## config.mk

```make
export PLATFORM = asap7
export DESIGN_NAME = mem_port_arbiter
export DESIGN_NICKNAME = d
export VERILOG_FILES = /design/src/rtl/mem_port_arbiter.sv
export SDC_FILE = /design/constraint.sdc
export NUM_CORES = 1
export LEC_CHECK = 0
export ABC_AREA = 1
export BUFFER_PORTS_ARGS = -buffer_cell BUFx3_ASAP7_75t_R
export CAP_MARGIN = 20
export CORE_AREA = 2 2 19.9 20.1
export CORNER = WC
export CTS_CLUSTER_DIAMETER = 50
export CTS_CLUSTER_SIZE = 12
export DETAILED_ROUTE_END_ITERATION = 6
export DIE_AREA = 0 0 21.9 22.1
export HOLD_SLACK_MARGIN = 6.0
export PLACE_DENSITY_LB_ADDON = 0.15
export SLEW_MARGIN = 20
export SYNTH_ARGS = -nofsm -noshare
export SYNTH_HDL_FRONTEND = slang
export SYNTH_SLANG_ARGS = --single-unit
```

## constraint.sdc

```tcl
# times in ps, capacitances in fF
create_clock -name clk -period 930 [get_ports clk]
set_input_delay 186 -clock clk [delete_from_list [all_inputs] [get_ports clk]]
set_output_delay 186 -clock clk [all_outputs]
set_load 3 [all_outputs]
```

## src/rtl/mem_port_arbiter.sv

```systemverilog
`default_nettype none
// ============================================================================
// Module      : mem_port_arbiter
// Description : Arbitrates the instruction-fetch and data ports onto a single
//               backend memory port. Data requests normally win, and a
//               starvation counter bounds how long a pending fetch can wait.
// Revision    : 1.0 - initial release
// ============================================================================
module mem_port_arbiter #(
    parameter int ADDR_W     = 32,
    parameter int DATA_W     = 32,
    parameter int STARVE_MAX = 4
) (
    input  logic              clk,
    input  logic              reset,

    input  logic              if_req,
    input  logic [ADDR_W-1:0] if_addr,
    output logic [DATA_W-1:0] if_rdata,
    output logic              if_done,

    input  logic              d_req,
    input  logic              d_we,
    input  logic [ADDR_W-1:0] d_addr,
    input  logic [DATA_W-1:0] d_wdata,
    output logic [DATA_W-1:0] d_rdata,
    output logic              d_done,

    output logic              m_req,
    output logic              m_we,
    output logic [ADDR_W-1:0] m_addr,
    output logic [DATA_W-1:0] m_wdata,
    input  logic [DATA_W-1:0] m_rdata,
    input  logic              m_ack,

    output logic              stall
);

    typedef enum logic [2:0] {
        S_IDLE   = 3'd0,
        S_BUSY_I = 3'd1,
        S_BUSY_D = 3'd2,
        S_RESP_I = 3'd3,
        S_RESP_D = 3'd4
    } state_t;

    localparam logic [3:0] c_starve_max = 4'(STARVE_MAX);

    state_t     r_state;
    logic [3:0] r_starve_cnt;
    logic       w_fetch_wins;

    // A fetch wins when it is alone, or when data has already had its quota.
    assign w_fetch_wins = if_req & (~d_req | (r_starve_cnt == c_starve_max));

    assign stall = (if_req & ~if_done) | (d_req & ~d_done);

    always_ff @(posedge clk) begin
        if (reset) begin
            r_state      <= S_IDLE;
            r_starve_cnt <= 4'd0;
            m_req        <= 1'b0;
            m_we         <= 1'b0;
            m_addr       <= '0;
            m_wdata      <= '0;
            if_rdata     <= '0;
            d_rdata      <= '0;
            if_done      <= 1'b0;
            d_done       <= 1'b0;
        end else begin
            if_done <= 1'b0;
            d_done  <= 1'b0;
            case (r_state)
                S_IDLE: begin
                    if (w_fetch_wins) begin
                        r_state      <= S_BUSY_I;
                        r_starve_cnt <= 4'd0;
                        m_req        <= 1'b1;
                        m_we         <= 1'b0;
                        m_addr       <= if_addr;
                    end else if (d_req) begin
                        r_state <= S_BUSY_D;
                        m_req   <= 1'b1;
                        m_we    <= d_we;
                        m_addr  <= d_addr;
                        m_wdata <= d_wdata;
                        if (!if_req) begin
                            r_starve_cnt <= 4'd0;
                        end else if (r_starve_cnt != c_starve_max) begin
                            r_starve_cnt <= r_starve_cnt + 4'd1;
                        end
                    end else begin
                        r_starve_cnt <= 4'd0;
                    end
                end
                S_BUSY_I: begin
                    if (m_ack) begin
                        r_state  <= S_RESP_I;
                        m_req    <= 1'b0;
                        if_rdata <= m_rdata;
                        if_done  <= 1'b1;
                    end
                end
                S_BUSY_D: begin
                    if (m_ack) begin
                        r_state <= S_RESP_D;
                        m_req   <= 1'b0;
                        d_done  <= 1'b1;
                        if (!m_we) begin
                            d_rdata <= m_rdata;
                        end
                    end
                end
                S_RESP_I, S_RESP_D: begin
                    r_state <= S_IDLE;
                end
                default: begin
                    r_state <= S_IDLE;
                    m_req   <= 1'b0;
                end
            endcase
        end
    end

endmodule
`default_nettype wire

```

Word level (Yosys, flattened, before mapping)
Index checks and enable logic that the tools add are counted.

operators by class
  add/sub/neg operators = 1
  equal/unequal tests = 11
  bitwise logic cells = 13
  reduce and logical (&&, ||, !) cells = 13
  multiplexer cells = 18

operators by type and width
  cell                                                  number
  2-to-1 mux 32 bit                                     2
  2-to-1 mux 4 bit                                      4
  2-to-1 mux 3 bit                                      4
  AND reduction 3 bit                                   4
  case mux 3 bit (3 select lines)                       1
  NOT 1 bit                                             8
  OR reduction 2 bit                                    4
  equality test 3 x 2 -> 1 bit (second input constant)  2
  2-to-1 mux 1 bit                                      6
  AND reduction 2 bit                                   3
  adder 4 x 1 -> 4 bit (second input constant)          1
  equality test 4 x 3 -> 1 bit (second input constant)  1
  != test 2 bit (second input constant)                 2
  != test 4 x 2 -> 1 bit (second input constant)        1
  != test 4 x 3 -> 1 bit (second input constant)        1
  AND 1 bit                                             3
  equality test 3 x 1 -> 1 bit (second input constant)  1
  equality test 3 bit (second input constant)           1
  zero test 3 bit                                       1
  != test 3 bit (second input constant)                 1
  case mux 1 bit (3 select lines)                       1
  != test 2 x 1 -> 1 bit (second input constant)        1
  OR 1 bit                                              2
  nonzero test 2 bit                                    1

word-level totals
  register bits = 139
  logic and storage cells = 66
  output and inout bits = 133

Longest topological paths before layout
Gate-level depths: netlist (run 1).

  depth in word-level cells = 5
  mapped depth = 8
  mapped depth without buffers = 7

Worst setup path after synthesis (run 1)
OpenSTA, ideal clock, no wires.

  path kind = input to output
  from = input port d_req
  to = output port stall
  path slack = 391.1 ps
  data arrival time = 352.9 ps
  cell stages on the path = 3
  path buffers = 2
  data required time = 744.0 ps
  cell sequence = BUFx4f > BUFx2 > AO22x1

between the ends
  word-level cells in the longest chain between the ends = 2

RTL lines
  element             line  source
  start: declaration  22    input logic d_req,
  AND 1 bit           56    assign stall = (if_req & ~if_done) | (d_req & ~d_done);
  OR 1 bit            56
  end: declaration    36    output logic stall

No other way between the ends.

Worst setup path after layout (run 1)
Same ends and word-level chain as after synthesis.

==> implementation parameters, run 1 <==
Parameter                              Value

Global route
  Global routing usage summed across all routing layers    6.60%
  Wire length of the first global-routing pass    3990 um
  Remaining global-route overflow    0
  Via count of the first global-routing pass    6890
  Largest net degree at the start of global routing    66

Cells and area
  Final instance count without filler cells    1170
  Register area    40.5 um^2
  Nets    1159
  Number of fill cells in the layout    1635
  Fraction of layout cells with a size suffix above 1    35.5%
  Post-layout instance area    131 um^2
  Area added between synthesis and finish    30.8%
  N_diodes    0
  Most used cells in the layout excluding fill and tap cells    BUFx3, INVx1, AOI21x1
  Most frequent standard cell in the layout excluding fill and tap cells    BUFx3
  Multi-input gate area in the final layout    46.2 um^2

Timing
  Least-Margin Pin Slew    240 ps
  Pins Over Slew Limit    0
  Final setup violation count    0
  Fin Clk Skew    7.36 ps
  Max frequency    1870 MHz
  Accumulated negative setup slack    0 ps
  Slew HR    25.0%
  Setup repair after global routing missed its margin    false
  Shortest clock period the worst path allows after layout    536 ps
  Worst hold slack across all endpoints    77.1 ps
  Final critical-path share of the clock period    57.6%
  Total count of hold-check failures in the final report    0

Routing
  Via density per instance    6.08
  Count of nets left with antenna violations after detail routing    0
  Routed wire length on M4    343 um
  Total routed wire length on the M2 layer    955 um
  Initial DRC Count    99
  DRC violation count after routing    0
  Via count    7108
  Average wire per standard cell    2.26 um
  M3 routed WL    1110 um
  Routed Wire Length    2650 um
  First drt pass iteration count    4

Power and ir drop
  Worst voltage drop across the vdd grid    1.18 mV
  Net switching share of the total power    29.8%
  Switching power of the nets    0.140 mW
  Overall power of the completed layout    0.469 mW
  Pleak    1750 nW
  P per Cell Area    3560 mW/mm^2
  Relative contribution of combinational cells to total power    27.5%
  Sequential share of power    36.6%
  Internal Power    0.327 mW
  Share of total power in the clock network    35.8%

CTS
  Resized Gates After CTS    0
  Number of clock sinks    139
  Total of hold buffers inserted after clock tree synthesis    0
  CTS root buffer    BUFx4
  Clock transition time at the flip-flop clock pins of the worst setup and hold paths    23 ps
  H-tree depth reported by CTS    4
  Post-CTS setup buffers    0
  Clock latency at the later pin of the worst-skew pair    123 ps
  Maximum clock path buffer count    2
  Clock tree from TritonCTS    done
  Inserted Clock Buffers    17

Critical path
  Cell with the largest stage delay on the worst path    BUFx3
  Worst r2r path cells    4
  Endpoint of the lowest-slack register-to-register path    d_rdata[4]
  Class of the most critical setup path    in2out
  Cell Chain, Critical Path    BUFx3, AO22x1, BUFx3
  CP Buf/Inv Count    2
  Delay of the slowest critical-path stage    63 ps
  Worst path arrival time    350 ps
  Most repeated library cell on the critical path    BUFx3
  Worst Setup Start Kind    primary input
  Top delay family on crit path    buffers and inverters
  RR Startpoint    r_state[2]
  Required time of the critical path    744 ps
  Critical-path maximum fanout    17
  Reg-to-reg slack, setup    420 ps
  Critical Path End Type    output pin

Logic synthesis
  Synthesized area    100 um^2
  Library cells used by synthesis    32
  Register area share after synthesis    40.3%
  Most used flip-flop cell after synthesis    DFFHQNx1
  Post-synthesis area per instance    0.129 um^2
  Count of warnings emitted by yosys    1
  Post-Syn Nets    913
  Post-synthesis instance total    779
  Post-synthesis sequential element count    139
  Async SR Flop Fraction    0%

Die
  Effective utilization at floorplan    31.6%
  Core area    318 um^2
  Height of the chip    22.1 um
  Width of the chip    21.9 um
  Die area    484 um^2
  Ports placed on the boundary    267
  Number of rows in the core area    66

Placed design
  Count of placed standard cells including taps    1130
  Dpl hpwl    2010 um
  Dpl cell area    123 um^2
  Port-buffer cells    266
  Routability congestion estimate    0.562

Hold path
  Worst Hold End    if_rdata[16]
  Startpoint of the worst hold path    if_rdata[16]
  Count of cells along the worst hold path    1
  Worst hold path class    reg2reg

Run
  Number of maximum-capacitance constraint violations    0

Outcome
  Outcome    finished clean
-- routing by layer --
layer | vias up | GRT usage [%] | share of wire, %
M6 | 0 | 0 | 0
M4 | 180 | 4.73 | 13
M5 | 2 | 3.61 | 8.7
M2 | 3584 | 12.9 | 36
M3 | 382 | 11.6 | 42
M1 | 2960 | - | -
M7 | - | 0 | 0
-- worst register-to-register path: cells and delay by family, from the launching register on --
| family | cells | stage delay, ps |
|---|---|---|
| AO/OA/AOI/OAI | 1 | 85 |
| buffers and inverters | 1 | 130 |
| flip-flops | 1 | 124 |
| AND/OR/NAND/NOR | 2 | 148 |
-- sequential cells by signal, indices dropped and copies added, names as in the netlist --
register	count
r_state	3
r_starve_cnt	4
if_rdata	32
d_rdata	32
m_wdata	32
m_req	1
m_addr	32
d_done	1
if_done	1
m_we	1
-- layout make-up --
cell class                 count  share of cell area (%)
clock inverter                 7                   0.654
inverter                     176                    5.96
clock buffer                  25                    4.41
multi-input combinational    407                    35.1
sequential                   139                    30.8
tap                          132                    2.93
timing repair buffer         284                    20.1
-- cell families (layout without fill, tap and decap cells) --
logic type      Yosys count  after routing  share of synthesized area [%]
compound gates          305            305                           34.1
xor+xnor                  2              2                          0.319
buf+inv                 233            492                           13.7
flops                   139            139                           40.3
simple gates            100            100                           11.5
-- worst max-delay path by stage --
stage | startpoint | to | slack [ps] | cells after the start
6_report | d_req | stall | 394 | 3
2_1_floorplan | d_req | stall | 391 | 3
4_1_cts | r_state[0] | m_addr[17] | 372 | 7
3_3_place_gp | d_req | m_addr[17] | 276 | 7
3_5_place_dp | d_req | m_addr[17] | 274 | 7
5_1_grt | d_req | stall | 386 | 3
-- cells in the mapped netlist, drive strengths merged (2+ instances only) --
| master | n | area, um^2 |
|---|---|---|
| AND2 | 5 | 0.496 |
| AND3 | 7 | 0.729 |
| NAND3 | 33 | 5.29 |
| INV | 176 | 7.80 |
| NOR2 | 13 | 1.20 |
| OAI21 | 66 | 7.70 |
| NAND2 | 39 | 3.53 |
| AO21 | 34 | 2.97 |
| AOI21 | 163 | 19.0 |
| BUF | 57 | 5.95 |
| AOI211 | 3 | 0.525 |
| XOR2 | 2 | 0.321 |
| OA21 | 36 | 3.67 |
| DFFHQN | 139 | 40.5 |
-- metrics by stage --
step	worst slack (ps)	utilization, %
after global routing	386	41.4
after detailed placement	274	38.6
after floorplan	391	-
after global placement	276	38.6
final	394	41.4
after CTS	372	40.7
-- power groups by stage --
stage | registers (mW) | clock network [mW] | logic [mW]
floorplan | 0.175 | 0 | 0.0931
CTS | 0.172 | 0.171 | 0.128
global route | 0.172 | 0.176 | 0.137
global placement | 0.176 | 0 | 0.127
detailed placement | 0.176 | 0 | 0.127
finish | 0.172 | 0.168 | 0.129
No activity file was read; power rests on OpenSTA's default activity.
==> run 2, diff against run 1 <==
==> constraint.sdc (replaced) <==
# times in ps, capacitances in fF
create_clock -name clk -period 510 [get_ports clk]
set_input_delay 102 -clock clk [delete_from_list [all_inputs] [get_ports clk]]
set_output_delay 102 -clock clk [all_outputs]
set_load 3 [all_outputs]
==> run 2 against run 1 <==
Count of clock-buffer cells in the layout grew 3. Worst hold slack got worse by 63 ps. Non-clock buffer count is 99 higher. Core utilization up 1.9 points. Combinational power increased by 89%. Critical path depth is 5 higher. First-iteration DRC count fell by 6.1%. Cell count rose by 8.5%. Sequential power rose by 82%.
==> implementation parameters, run 2 (synthesis results as in run 1) <==
Parameter                              Value

CTS
  Number of clock sinks    139
  CTS root buffer    BUFx4
  Clock latency at the later pin of the worst-skew pair    124 ps
  Resized Gates After CTS    0
  Post-CTS setup buffers    0
  Clock tree from TritonCTS    done
  Maximum clock path buffer count    2
  Inserted Clock Buffers    17
  Total of hold buffers inserted after clock tree synthesis    68
  Clock transition time at the flip-flop clock pins of the worst setup and hold paths    23 ps
  H-tree depth reported by CTS    4

Power and ir drop
  P per Cell Area    6290 mW/mm^2
  Worst voltage drop across the vdd grid    2.12 mV
  Pleak    1820 nW

Timing
  Pins Over Slew Limit    0
  Final setup violation count    0
  Shortest clock period the worst path allows after layout    451 ps
  Max frequency    2220 MHz
  Accumulated negative setup slack    0 ps
  Final critical-path share of the clock period    88.4%
  Worst hold slack across all endpoints    13.8 ps
  Setup repair after global routing missed its margin    false
  Fin Clk Skew    7.68 ps
  Slew HR    26.7%
  Least-Margin Pin Slew    235 ps
  Total count of hold-check failures in the final report    0

Die
  Ports placed on the boundary    267
  Effective utilization at floorplan    31.6%
  Width of the chip    21.9 um
  Die area    484 um^2
  Core area    318 um^2
  Number of rows in the core area    66
  Height of the chip    22.1 um

Placed design
  Dpl cell area    123 um^2
  Routability congestion estimate    0.562
  Port-buffer cells    266
  Dpl hpwl    2020 um

Global route
  Remaining global-route overflow    0
  M3 track demand over resource in global routing    12.5%
  Grt peak-use layer    M2
  Via count of the first global-routing pass    7307
  Global routing usage summed across all routing layers    6.77%
  M2 Usage GRT    13.4%
  Wire length of the first global-routing pass    4110 um
  M4 Use GR    4.26%
  Largest net degree at the start of global routing    65

Critical path
  RR Startpoint    r_state[0]
  Worst path arrival time    555 ps
  Most repeated library cell on the critical path    AOI21x1
  Cell with the largest stage delay on the worst path    DFFHQNx1
  CP Buf/Inv Count    3
  Required time of the critical path    614 ps
  Setup crit start    r_state[0]
  Cell Chain, Critical Path    AND2x4, NAND2x2, NOR2x2, INVx3, BUFx6f, AOI21x1, AOI21x1, BUFx2
  Worst Setup Start Kind    flip-flop
  Critical-path maximum fanout    18
  Class of the most critical setup path    reg2reg
  Delay of the slowest critical-path stage    113 ps
  Top delay family on crit path    buffers and inverters
  Critical Path End Type    flip-flop

Cells and area
  N_diodes    0
  Post-layout instance area    137 um^2
  Nets    1258
  Fraction of layout cells with a size suffix above 1    41.2%
  Most used cells in the layout excluding fill and tap cells    BUFx3, INVx1, AOI21x1
  Area added between synthesis and finish    36.7%
  Most frequent standard cell in the layout excluding fill and tap cells    BUFx3

Run
  Number of maximum-capacitance constraint violations    0

Routing
  DRC violation count after routing    0
  Count of nets left with antenna violations after detail routing    0
  Average wire per standard cell    2.14 um
  First drt pass iteration count    3
  Via density per instance    6.07
  Initial DRC Count    93
  Routed Wire Length    2720 um
  Via count    7707

Hold path
  Worst hold path class    in2reg
  Startpoint of the worst hold path    m_rdata[30]

Outcome
  Outcome    finished clean
run 2: through the flow:
stage	worst slack, ps	power (mW)	cells	utilization [%]
global placement	71.0	0.555	1135	38.9
finish	59.4	0.864	1269	43.3
global route	41.3	0.894	1269	43.3
CTS	60.2	0.871	1235	42.5
floorplan	139	0.489	779	-
detailed placement	74.7	0.555	1135	38.9
run 2: area by class of cell:
| class | count | area [um^2] |
|---|---|---|
| Clock buffer | 28 | 6.20 |
| Clock inverter | 4 | 0.292 |
| Fill cell | 1613 | 180 |
| Tap cell | 132 | 3.85 |
| Inverter | 176 | 7.83 |
| Timing Repair Buffer | 383 | 32.5 |
| Sequential cell | 139 | 40.5 |
| Multi-Input combinational cell | 407 | 46.2 |
run 2: where the power goes:
group | switching, mW | internal [mW]
Combinational | 0.136 | 0.107
Clock | 0.105 | 0.202
Sequential | 0.0134 | 0.299
Total | 0.254 | 0.608
run 2: layer usage:
| layer | up-vias | routed length, um |
|---|---|---|
| M6 | 0 | 0 |
| M7 | - | 0 |
| M4 | 170 | 304 |
| M1 | 3158 | - |
| M2 | 3963 | 1020 |
| M3 | 414 | 1210 |
| M5 | 2 | 187 |
run 2: worst min-delay path, cell delays in order:
cell      delay (ps)
BUFx3             23
NOR2x1            17
AOI211x1          15
run 2: final timing paths:
check / endpoint / slack, ps / cells past startpoint
max reg2reg: m_addr[9] / 59 / 8
min reg2reg: if_rdata[10] / 78 / 1
max: m_addr[9] / 59 / 8
min: if_rdata[30] / 14 / 3
==> run 3, diff against run 2 <==
--- a/config.mk
+++ b/config.mk
@@ -14,6 +14,7 @@
 export CTS_CLUSTER_SIZE = 12
 export DETAILED_ROUTE_END_ITERATION = 6
 export DIE_AREA = 0 0 21.9 22.1
+export GPL_ROUTABILITY_DRIVEN = 1
 export HOLD_SLACK_MARGIN = 6.0
 export PLACE_DENSITY_LB_ADDON = 0.15
 export SLEW_MARGIN = 20
==> constraint.sdc (replaced) <==
# times in ps, capacitances in fF
create_clock -name clk -period 510 [get_ports clk]
set_input_delay 51 -clock clk [delete_from_list [all_inputs] [get_ports clk]]
set_output_delay 51 -clock clk [all_outputs]
set_load 3 [all_outputs]
==> run 3 against run 2 <==
Sequential power is essentially flat. Non-clock buffer count grew 224. Flip-flop and latch count is the same. Power grew 0.20%. Global-route usage grew 0.39 points. Count of clock-buffer cells in the layout shrank 8. Critical path depth grew 1. Core utilization grew 5.3 points. Wire length grew 7.0%. Via count grew 11%. Worst hold slack lost 3.6 ps. Clock skew grew 0.83 ps. Critical path type unchanged. Critical endpoint is now m_addr[20].
==> implementation parameters, run 3 (synthesis results as in run 1) <==
Parameter                              Value

Run
  Number of maximum-capacitance constraint violations    0

Power and ir drop
  Internal Power    0.580 mW
  Net switching share of the total power    32.8%
  Pleak    2040 nW
  Switching power of the nets    0.284 mW
  P per Cell Area    5620 mW/mm^2
  Worst voltage drop across the vdd grid    1.92 mV
  Sequential share of power    36.0%
  Share of total power in the clock network    31.4%
  Relative contribution of combinational cells to total power    32.5%

Placed design
  Port-buffer cells    266
  Dpl hpwl    2070 um
  Count of placed standard cells including taps    1137
  Routability congestion estimate    0.551

Timing
  Setup repair after global routing missed its margin    false
  Slew HR    33.5%
  Least-Margin Pin Slew    213 ps
  Accumulated negative setup slack    0 ps
  Shortest clock period the worst path allows after layout    480 ps
  Final critical-path share of the clock period    94.2%
  Total count of hold-check failures in the final report    0
  Fin Clk Skew    8.51 ps
  Pins Over Slew Limit    0
  Final setup violation count    0
  Max frequency    2080 MHz

Cells and area
  Number of fill cells in the layout    1695
  N_diodes    0
  Most used cells in the layout excluding fill and tap cells    BUFx2, BUFx3, INVx1
  Nets    1482
  Multi-input gate area in the final layout    46.2 um^2
  Fraction of layout cells with a size suffix above 1    50.8%
  Area added between synthesis and finish    53.3%
  Final instance count without filler cells    1493
  Most frequent standard cell in the layout excluding fill and tap cells    BUFx2
  Register area    40.5 um^2

CTS
  Maximum clock path buffer count    2
  H-tree depth reported by CTS    4
  Inserted Clock Buffers    17
  Resized Gates After CTS    0
  Number of clock sinks    139
  Total of hold buffers inserted after clock tree synthesis    236
  CTS root buffer    BUFx4
  Clock latency at the later pin of the worst-skew pair    126 ps
  Clock tree from TritonCTS    done
  Post-CTS setup buffers    0
  Clock transition time at the flip-flop clock pins of the worst setup and hold paths    27 ps

Routing
  Via count    8579
  Via density per instance    5.75
  DRC violation count after routing    0
  Average wire per standard cell    1.95 um
  Count of nets left with antenna violations after detail routing    0
  Routed Wire Length    2910 um
  Initial DRC Count    63
  First drt pass iteration count    4

Critical path
  Top delay family on crit path    buffers and inverters
  Critical Path End Type    flip-flop
  Cell Chain, Critical Path    AND2x4, NAND2x2, NOR2x2, INVx3, BUFx6f, AOI21x1, BUFx2, AOI21x1, BUFx2
  Delay of the slowest critical-path stage    117 ps
  Cell with the largest stage delay on the worst path    DFFHQNx1
  Required time of the critical path    614 ps
  CP Buf/Inv Count    4
  Critical-path maximum fanout    34
  Worst path arrival time    584 ps
  Class of the most critical setup path    reg2reg
  Worst Setup Start Kind    flip-flop

Global route
  Global routing usage summed across all routing layers    7.16%
  Largest net degree at the start of global routing    40
  Via count of the first global-routing pass    8181
  Wire length of the first global-routing pass    4390 um
  Remaining global-route overflow    0

Die
  Die area    484 um^2
  Width of the chip    21.9 um
  Effective utilization at floorplan    31.6%
  Number of rows in the core area    66
  Ports placed on the boundary    267
  Core area    318 um^2
  Height of the chip    22.1 um

Outcome
  Outcome    finished clean

Hold path
  Worst hold path class    in2reg
[run 3: path summary, 6_finish.rpt]
path / from / to / slack (ps) / depth (start not counted)
worst max-delay path: r_state[1] / m_addr[20] / 30 / 9
worst min-delay path: if_addr[31] / m_addr[31] / 10 / 5
worst max register to register: r_state[1] / m_addr[20] / 30 / 9
worst min register to register: if_rdata[11] / if_rdata[11] / 77 / 1
[run 3: tightest hold or removal path, cell delays in order]
cell and delay (ps):
BUFx2 24, BUFx3 25, NAND2x1 17, AOI21x1 15
BUFx2 26
[run 3: final cells by class]
type	instances	area share, %
timing repair buffer	607	31.8
sequential	139	26.3
inverter	176	5.08
clock buffer	20	2.68
tap	132	2.50
multi-input combinational	407	30.0
clock inverter	12	1.60
[run 3: power groups by stage]
stage	clock network, mW	registers (mW)	logic (mW)
finish	0.272	0.312	0.282
global route	0.287	0.313	0.298
CTS	0.278	0.312	0.273
detailed placement	0	0.321	0.235
global placement	0	0.321	0.234
floorplan	0	0.320	0.169
[run 3: per-layer routing]
metal  vias up  share of wire, %  GRT usage, %  routed length, um
M5           2               6.1          3.07                178
M3         427                46          13.7               1340
M7           -                 0             0                  0
M4         175                11          4.26                315
M2        4369                37          14.2               1080
M6           0                 0             0                  0
M1        3606                 -             -                  -
[run 3: stage by stage]
| step | utilization [%] | hold slack, ps | cell area (um^2) | setup WS, ps | power, mW |
|---|---|---|---|---|---|
| after global placement | 39.0 | 77.7 | 124 | 88.5 | 0.555 |
| after global routing | 48.5 | 5.80 | 154 | 9.32 | 0.898 |
| after detailed placement | 39.0 | 78.1 | 124 | 82.6 | 0.556 |
| after CTS | 46.5 | -43.3 | 148 | 42.7 | 0.863 |
| after floorplan | - | 54.9 | 100 | 147 | 0.489 |
| final | 48.5 | 10.1 | 154 | 29.6 | 0.866 |
